$ cat src/rtl/stream_counter_gen_pkg.sv
// Shared types and lane arithmetic for the stream counter source; STREAM_COUNTER_GEN_SATURATE_EN selects clamping.
// Latency: none (types and a pure function).
// Backpressure: not applicable.
package stream_counter_gen_pkg;

    typedef enum logic [1:0] {
        IDLE = 2'd0,
        RUN  = 2'd1,
        DONE = 2'd2
    } state_t;

    // Operand width of the lane function; lanes up to 32 bits wide are supported.
    localparam int unsigned LV_W = 32;

    // base +/- index*step, either wrapped to width bits or clamped at 0 / 2^width-1.
    function automatic logic [LV_W-1:0] lane_value(
        input logic [LV_W-1:0] base,
        input logic [LV_W-1:0] index,
        input logic [LV_W-1:0] step,
        input logic            down,
        input int unsigned     width
    );
        logic [65:0]     prod;
        logic [65:0]     lim;
        logic [LV_W-1:0] res;
`ifdef STREAM_COUNTER_GEN_SATURATE_EN
        logic [65:0]     sum;
`endif
        prod = 66'(index) * 66'(step);
        lim  = (66'(1) << width) - 66'd1;
`ifdef STREAM_COUNTER_GEN_SATURATE_EN
        if (down) begin
            res = (prod > 66'(base)) ? '0 : LV_W'(66'(base) - prod);
        end else begin
            sum = 66'(base) + prod;
            res = (sum > lim) ? LV_W'(lim) : LV_W'(sum);
        end
`else
        res = down ? LV_W'(66'(base) - prod) : LV_W'(66'(base) + prod);
        res = res & LV_W'(lim);
`endif
        return res;
    endfunction

endpackage

$ cat src/rtl/stream_counter_lane.sv
// One output lane: holds its value and steps it by NUM_CHANNELS*step per accepted beat.
// Latency: value registered, updates the cycle after load/adv.
// Backpressure: holds its value whenever adv is low.
module stream_counter_lane
    import stream_counter_gen_pkg::*;
#(
    parameter int DATA_WIDTH   = 8,
    parameter int NUM_CHANNELS = 2,
    parameter int LANE         = 0
) (
    input  logic                  clk,
    input  logic                  rst_n,
    input  logic                  load,
    input  logic                  adv,
    input  logic [DATA_WIDTH-1:0] init,
    input  logic [DATA_WIDTH-1:0] step,
    input  logic                  down,
    output logic [DATA_WIDTH-1:0] value
);

    // Saturation is idempotent along one direction, so stepping the clamped
    // value by NUM_CHANNELS*step matches computing each beat from init directly.
    always_ff @(posedge clk or negedge rst_n) begin
        if (!rst_n) begin
            value <= '0;
        end else if (load) begin
            value <= DATA_WIDTH'(lane_value(LV_W'(init), LV_W'(LANE), LV_W'(step),
                                            down, DATA_WIDTH));
        end else if (adv) begin
            value <= DATA_WIDTH'(lane_value(LV_W'(value), LV_W'(NUM_CHANNELS), LV_W'(step),
                                            down, DATA_WIDTH));
        end
    end

endmodule

$ cat src/rtl/stream_counter_gen.sv
// Multi-lane AXI-Stream counter burst source; STREAM_COUNTER_GEN_SATURATE_EN clamps lanes instead of wrapping.
// Latency: beat 0 valid one cycle after cfg_start, then one beat per cycle; done one cycle after the last beat.
// Backpressure: tdata/tlast held while tvalid && !tready; tvalid never depends on tready.
module stream_counter_gen
    import stream_counter_gen_pkg::*;
#(
    parameter int DATA_WIDTH   = 8,
    parameter int NUM_CHANNELS = 2,
    parameter int BURST_LEN    = 16
) (
    input  logic                               clk,
    input  logic                               rst_n,
    input  logic                               cfg_start,
    input  logic [DATA_WIDTH-1:0]              cfg_init,
    input  logic [DATA_WIDTH-1:0]              cfg_step,
    input  logic                               cfg_down,
    output logic [NUM_CHANNELS*DATA_WIDTH-1:0] m_axis_tdata,
    output logic                               m_axis_tvalid,
    input  logic                               m_axis_tready,
    output logic                               m_axis_tlast,
    output logic                               busy,
    output logic                               done
);

    localparam int              CNT_W    = (BURST_LEN > 1) ? $clog2(BURST_LEN) : 1;
    localparam logic [CNT_W-1:0] LAST_CNT = CNT_W'(BURST_LEN - 1);

    state_t                state;
    logic [CNT_W-1:0]      beat_cnt;
    logic [CNT_W-1:0]      cnt_nxt;
    logic [DATA_WIDTH-1:0] step_q;
    logic                  down_q;
    logic [DATA_WIDTH-1:0] lane_step;
    logic                  lane_down;
    logic                  load;
    logic                  fire;
    logic                  adv;

    assign load      = (state == IDLE) && cfg_start;
    assign fire      = m_axis_tvalid && m_axis_tready;
    assign adv       = fire && !m_axis_tlast;
    assign cnt_nxt   = beat_cnt + CNT_W'(1);
    // Lanes see the live config on the start cycle and the latched copy afterwards.
    assign lane_step = load ? cfg_step : step_q;
    assign lane_down = load ? cfg_down : down_q;

    always_ff @(posedge clk or negedge rst_n) begin
        if (!rst_n) begin
            state         <= IDLE;
            beat_cnt      <= '0;
            step_q        <= '0;
            down_q        <= 1'b0;
            m_axis_tvalid <= 1'b0;
            m_axis_tlast  <= 1'b0;
            busy          <= 1'b0;
            done          <= 1'b0;
        end else begin
            done <= 1'b0;
            case (state)
                IDLE: begin
                    if (cfg_start) begin
                        state         <= RUN;
                        beat_cnt      <= '0;
                        step_q        <= cfg_step;
                        down_q        <= cfg_down;
                        m_axis_tvalid <= 1'b1;
                        m_axis_tlast  <= (BURST_LEN == 1);
                        busy          <= 1'b1;
                    end
                end
                RUN: begin
                    if (fire) begin
                        if (m_axis_tlast) begin
                            state         <= DONE;
                            m_axis_tvalid <= 1'b0;
                            m_axis_tlast  <= 1'b0;
                            done          <= 1'b1;
                        end else begin
                            beat_cnt     <= cnt_nxt;
                            m_axis_tlast <= (cnt_nxt == LAST_CNT);
                        end
                    end
                end
                DONE: begin
                    state <= IDLE;
                    busy  <= 1'b0;
                end
                default: state <= IDLE;
            endcase
        end
    end

    for (genvar c = 0; c < NUM_CHANNELS; c++) begin : g_lane
        stream_counter_lane #(
            .DATA_WIDTH   (DATA_WIDTH),
            .NUM_CHANNELS (NUM_CHANNELS),
            .LANE         (c)
        ) u_lane (
            .clk   (clk),
            .rst_n (rst_n),
            .load  (load),
            .adv   (adv),
            .init  (cfg_init),
            .step  (lane_step),
            .down  (lane_down),
            .value (m_axis_tdata[c*DATA_WIDTH +: DATA_WIDTH])
        );
    end

endmodule

$ cat config.mk
export PLATFORM = ihp-sg13g2
export DESIGN_NAME = stream_counter_gen
export DESIGN_NICKNAME = d
export VERILOG_FILES = /design/src/rtl/stream_counter_gen_pkg.sv /design/src/rtl/stream_counter_lane.sv /design/src/rtl/stream_counter_gen.sv
export SDC_FILE = /design/constraint.sdc
export NUM_CORES = 1
export LEC_CHECK = 0
export BUFFER_PORTS_ARGS = -buffer_cell sg13g2_buf_2
export CAP_MARGIN = 20
export CORE_MARGIN = 20
export CORE_UTILIZATION = 45
export DETAILED_ROUTE_END_ITERATION = 8
export SLEW_MARGIN = 20
export SYNTH_ARGS = -nofsm -noshare
export SYNTH_HDL_FRONTEND = slang
export SYNTH_HIERARCHICAL = 1
export SYNTH_SLANG_ARGS = --single-unit
$ cat constraint.sdc
create_clock -name clk -period 3.21 [get_ports clk]
set_input_delay 0.4815 -clock clk [delete_from_list [all_inputs] [get_ports clk]]
set_output_delay 0.4815 -clock clk [all_outputs]
set_load 0.005 [all_outputs]
==> results.sh, run 1 <==
export IMPL_outcome="finished clean"
export IMPL_drv_fanout=0
export IMPL_p_per_area_nw_per_um2=270
export IMPL_rows=28
export IMPL_p_comb_share_pct=37.0
export IMPL_r2r_slack_ps=570
export IMPL_rsz0062_at_grt="no"
export IMPL_synth_seq_cells=35
export IMPL_ant_nets=0
export IMPL_finalWirelength_um=10300
export IMPL_critPathLaunch="cfg_start"
export IMPL_fin_tns_setup_ps=0
export IMPL_rr_startpoint="state[0]"
export IMPL_numPortBuffers=40
export IMPL_seqPwrFrac_pct=49.1
export IMPL_timing_worst_setup_path_type="in -> reg"
export IMPL_period_minus_slack_ps=2730
export IMPL_wl_per_cell_um=22.9
export IMPL_ys_seq_area_share_pct=31.5
export IMPL_cts_tree="built"
export IMPL_ctsResizeCount=0
export IMPL_netlist_cell_type_count=39
export IMPL_yosys_area_top_type_share_pct=31.5
export IMPL_synth_flop_cell="dfrbpq_1"
export IMPL_fp_dieW_um=150
export IMPL_layout_drive_gt1_share_pct=14.0
export IMPL_h_tree_depth=3
export IMPL_fin_skew_ps=8.14
export IMPL_synth_most_common_cell="nand2_1"
export IMPL_track_usage_pct=6.51
export IMPL_crit_end="g_lane[0].u_lane/value[6]"
export IMPL_dr_pass1_iters=4
export IMPL_slew_headroom_pct=87.2
export IMPL_place_gp_congestion=0.502
export IMPL_grt_remaining_overflow=0
export IMPL_switching_share_pct=30.9
export IMPL_r2r_cells=15
export IMPL_synth_top_cell_by_area="dfrbpq_1"
export IMPL_area_delta_synth_final_pct=8.68
export IMPL_cap_violations=0
export IMPL_syn_inst=383
export IMPL_grt_max_degree=9
export IMPL_ir_worst_vdd_uv=2600
export IMPL_holdCritPathClass="reg -> reg"
export IMPL_clk_path_buf_depth=2
export IMPL_syn_cell_area_um2=5440
export IMPL_dpl_hpwl_um=8140
export IMPL_crit_path_start_kind="input pin"
export IMPL_vias=2767
export IMPL_p_clk_share_pct=13.9
export IMPL_slew_violations=0
export IMPL_r2r_end="g_lane[0].u_lane/value[6]"
export IMPL_nWellTaps=0
export IMPL_dieHeight_um=150
export IMPL_antenna_cells=0
export IMPL_viasPerCell=6.14
export IMPL_final_util_pct=51.0
export IMPL_critPathRequiredTime_ps=3330
export IMPL_cp_arrival_ps=2840
export IMPL_syn_area_per_cell_um2=14.2
export IMPL_synthTopCellsByCount="43 x nand2_1, 36 x o21ai_1, 35 x dfrbpq_1"
export IMPL_max_freq_ghz=0.367
export IMPL_grt_pass1_wl_um=16800
export IMPL_power_switching_mw=0.492
export IMPL_crit_fanout=8
export IMPL_cts_hold_buffers_added=0
export IMPL_core_area_um2=11600
export IMPL_yosys_warnings=5
export IMPL_grt_pass1_vias=2735
export IMPL_nNetsFinal=469
export IMPL_antenna_found_initial=0
export IMPL_power_leakage_nw=375
export IMPL_end_kind="flop"
export IMPL_clkLatencyLatePin_ps=230
export IMPL_setup_viol=0
export IMPL_drc=0
export IMPL_clk_pin_slew_ps=40
export IMPL_max_slew_worst_pin_slew_ps=321
export IMPL_synthTopCellsByArea="dfrbpq_1 32%, xnor2_1 8.5%, mux2_1 6.3%"
export IMPL_fp_dieArea_um2=22500
export IMPL_hold_viol=0
export IMPL_drt_iter0_markers=177
export IMPL_initial_core_util_pct=46.9
export IMPL_numCtsBuffers=9
export IMPL_p_int_mw=1.10
export IMPL_io_pins=41
export IMPL_cts_sinks=35
export IMPL_root_buffer="buf_4"
export IMPL_cts_setup_buffers=0
export IMPL_synth_fp_nets=404
export IMPL_finalCritPeriodShare_pct=85.0
[stage by stage]
stage | total power [mW] | area [um2] | hold WS (ps) | setup WS (ps) | instances
floorplan | 1.23 | 5440 | 276 | 828 | 383
global placement | 1.36 | 5750 | 295 | 389 | 437
detailed placement | 1.38 | 5750 | 285 | 261 | 437
CTS | 1.60 | 5910 | 309 | 497 | 451
global route | 1.70 | 5910 | 341 | 284 | 451
finish | 1.59 | 5910 | 306 | 482 | 451
[cells by family (layout without fill, tap and decap cells)]
kind of cell | after synthesis | after routing | share of synthesized area (%)
mux | 20 | 20 | 6.71
flops | 35 | 35 | 31.5
xor+xnor | 43 | 43 | 11.5
buf+inv | 35 | 103 | 6.91
compound gates | 72 | 72 | 13.4
simple gates | 178 | 178 | 30.0
[layout by cell type (no fill, tap or decap), types with 5 or more instances in the layout]
cell type   n
nand2_1    43
buf_2      42
o21ai_1    36
dfrbpq_1   35
nor2_1     33
xnor2_1    32
buf_1      29
inv_1      23
nand3_1    22
mux2_1     19
a21oi_1    15
nor3_1     13
xor2_1     11
nand4_1     9
and2_1      9
buf_4       9
nand2b_1    8
a22oi_1     8
nor2b_1     7
a21o_1      6
a221oi_1    6
nor4_1      5
or3_1       5
[sequential cells by signal, indices dropped and copies added (netlist names)]
register,count
beat_cnt,4
busy,1
done,1
down_q,1
g_lane.u_lane/value,16
m_axis_tlast,1
m_axis_tvalid,1
state,2
step_q,8
[worst max-delay path, cell delays in order]
cell      delay, ps
buf_2            70
nand2b_2         70
nor2_2          200
buf_2           180
mux2_1          200
buf_1           160
buf_1           160
buf_1           160
nor2_1           80
a221oi_1        300
nand2_1         110
and4_1          150
a221oi_1        170
nand3_1         120
xnor2_1         110
mux2_1          120
[per-layer routing]
metal | GRT usage (%) | up-vias | routed length (um)
Metal3 | 10.1 | 48 | 4440
Metal2 | 16.7 | 1222 | 5700
Metal1 | - | 1497 | -
Metal5 | 0 | - | 0
Metal4 | 0 | 0 | 204
[power groups by stage]
stage / Sequential [mW] / Combinational, mW / Clock, mW
after global placement: 0.787 / 0.576 / 0
after floorplan: 0.774 / 0.457 / 0
after detailed placement: 0.791 / 0.590 / 0
after global routing: 0.794 / 0.658 / 0.247
final: 0.783 / 0.590 / 0.221
after CTS: 0.784 / 0.594 / 0.227
[how the worst min path moves through the flow]
stage / depth (start not counted) / from / endpoint
after floorplan: 2 / busy / busy
after global placement: 2 / g_lane[1].u_lane/value[0] / g_lane[1].u_lane/value[0]
after detailed placement: 2 / busy / busy
after CTS: 2 / busy / busy
after global routing: 2 / busy / busy
final: 2 / busy / busy
[layout make-up]
class                   count  area, um2
flip-flops and latches     35       1710
fillers                   716       5670
clock inverters             5       27.2
multi-input cells         313       3350
inverters                  18       98.0
repair buffers             71        591
clock buffers               9        131
No activity file was read; power rests on OpenSTA's default activity.
==> run 2, diff against run 1 <==
- PLACE_DENSITY: unset -> 0.67
- clock period: 3.21 -> 2.25 ns (I/O delays scaled with it)
==> run 2 against run 1 <==
Effect of this change: register-to-register slack worse by 440 ps; critical endpoint is now g_lane[1].u_lane/value[7]; clock power grew 44%; die area is the same; highest routed layer unchanged.
==> results.sh, run 2 (synthesized netlist as in run 1, its figures left out) <==
export IMPL_slowest_delay_ps=270
export IMPL_grt_remaining_overflow=0
export IMPL_dpl_hpwl_um=8590
export IMPL_fp_dieW_um=150
export IMPL_worstHoldEndpoint="busy"
export IMPL_nNetsFinal=502
export IMPL_worstHoldStart="busy"
export IMPL_crit_path_start_kind="flop"
export IMPL_max_freq_ghz=0.472
export IMPL_hold_path_cell_count=2
export IMPL_setup_viol=0
export IMPL_slew_headroom_pct=88.6
export IMPL_r2r_cells=15
export IMPL_rr_startpoint="state[0]"
export IMPL_place_gp_congestion=0.511
export IMPL_cap_violations=0
export IMPL_largest_registers="g_lane.u_lane/value (16), step_q (8), beat_cnt (4)"
export IMPL_antenna_cells=0
export IMPL_io_pins=41
export IMPL_whs_ps=301
export IMPL_outcome="finished clean"
export IMPL_mostFrequentLayoutCells="51 x buf_1, 49 x buf_2, 43 x nand2_1, 36 x o21ai_1, 35 x dfrbpq_1"
export IMPL_ir_worst_vdd_uv=4110
export IMPL_wl_per_cell_um=22.1
export IMPL_regMostFlops="g_lane.u_lane/value"
export IMPL_area_delta_synth_final_pct=14.1
export IMPL_holdCritPathClass="reg -> reg"
export IMPL_crit_fanout=8
export IMPL_drt_metal2_wl_um=5790
export IMPL_timing_worst_setup_path_type="reg -> reg"
export IMPL_core_area_um2=11600
export IMPL_clk_path_buf_depth=2
export IMPL_grt_pass1_wl_um=16900
export IMPL_crit_family="simple AND/OR/NAND/NOR gates"
export IMPL_finalCritPeriodShare_pct=94.2
export IMPL_grt_pass1_vias=2898
export IMPL_cts_sinks=35
export IMPL_root_buffer="buf_4"
export IMPL_drt_iter0_markers=195
export IMPL_cts_hold_buffers_added=0
export IMPL_period_minus_slack_ps=2120
export IMPL_power_leakage_nw=358
export IMPL_cts_tree="built"
export IMPL_track_usage_pct=6.57
export IMPL_max_slew_worst_pin_slew_ps=287
export IMPL_r2r_slack_ps=130
export IMPL_initial_core_util_pct=46.9
export IMPL_ant_nets=0
export IMPL_cp_arrival_ps=2230
export IMPL_fin_tns_setup_ps=0
export IMPL_viasPerCell=6.03
export IMPL_numPortBuffers=40
export IMPL_largest_reg_flops=16
export IMPL_layout_drive_gt1_share_pct=15.5
export IMPL_clk_pin_slew_ps=40
export IMPL_wl_metal4_um=223
export IMPL_antenna_found_initial=0
export IMPL_metal3_length_um=4690
export IMPL_critPathRequiredTime_ps=2360
export IMPL_cp_num_buf_inv=3
export IMPL_h_tree_depth=3
export IMPL_vias=2917
export IMPL_dieHeight_um=150
export IMPL_clkLatencyLatePin_ps=230
export IMPL_nWellTaps=0
export IMPL_drv_fanout=0
export IMPL_finalWirelength_um=10700
export IMPL_p_per_area_nw_per_um2=375
export IMPL_slew_violations=0
export IMPL_fin_skew_ps=8.52
export IMPL_r2r_end="g_lane[1].u_lane/value[7]"
export IMPL_slowest_stage="or4_2"
export IMPL_rows=28
export IMPL_drc=0
export IMPL_hold_viol=0
export IMPL_end_kind="flop"
export IMPL_numCtsBuffers=9
export IMPL_layout_commonest_cell="buf_1"
export IMPL_rsz0062_at_grt="yes"
export IMPL_grt_max_degree=9
export IMPL_dr_pass1_iters=4
export IMPL_fp_dieArea_um2=22500
export IMPL_crit_chain="nand2b_2 -> nor2_2 -> buf_8 -> mux2_1 -> buf_2 -> or4_2 -> nor4_1 -> nor4_2 -> nand3_1 -> o21ai_1 -> buf_1 -> o21ai_1 -> nand4_1 -> xnor2_1 -> mux2_1"
[run 2: cell types whose count changed in the layout (fill, tap and decap cells not counted)]
cell,delta
buf_1,+22
buf_2,+7
buf_4,+3
buf_8,+1
nor2b_1,-1
nor2b_2,+1
[run 2: timing repair]
action,CTS,global route
setup endpoints to repair,0,1
resized for setup,0,3
setup buffers,0,4
[run 2: per-stage QoR]
step	cells	power [mW]	setup slack [ps]	instance area [um2]	utilization [%]
floorplan	383	1.76	11.9	5440	-
global placement	466	1.98	-21.2	6000	51.8
detailed placement	466	2.01	-107	6000	51.8
CTS	480	2.33	76.8	6160	53.2
global route	484	2.47	-1.74	6200	53.6
finish	484	2.32	130	6200	53.6
[run 2: metal layers]
layer / vias up / part of all wire (%) / track usage, %
Metal5: - / 0 / 0
Metal4: 0 / 2.1 / 0
Metal3: 45 / 44 / 10.2
Metal2: 1312 / 54 / 16.9
Metal1: 1560 / - / -
[run 2: area by class of cell]
class                           count  area [um2]
Sequential cell                    35        1710
Inverter                           18        98.0
Multi-Input combinational cell    313        3350
Timing Repair Buffer              104         882
Clock buffer                        9         131
Fill cell                         711        5380
Clock inverter                      5        27.2
[run 2: power breakdown]
part	switching (mW)	internal [mW]	total, mW
registers	0.101	1.01	1.11
clock network	0.166	0.153	0.319
logic	0.450	0.441	0.891
[run 2: worst reg2reg max path, delay by kind of cell, from the launching register on]
kind / cells / stage delay (ps)
multiplexers: 2 / 310
AO/OA/AOI/OAI: 2 / 220
XOR/XNOR: 1 / 120
buffers and inverters: 3 / 290
flip-flops: 1 / 180
AND/OR/NAND/NOR: 7 / 900
[run 2: worst max-delay path by stage]
stage / cells past startpoint / end / start
after floorplan: 14 / g_lane[1].u_lane/value[7] / cfg_start
after global placement: 15 / g_lane[1].u_lane/value[7] / cfg_start
after detailed placement: 15 / g_lane[1].u_lane/value[7] / cfg_start
after CTS: 14 / g_lane[1].u_lane/value[7] / state[0]
after global routing: 15 / g_lane[1].u_lane/value[7] / state[0]
final: 15 / g_lane[1].u_lane/value[7] / state[0]
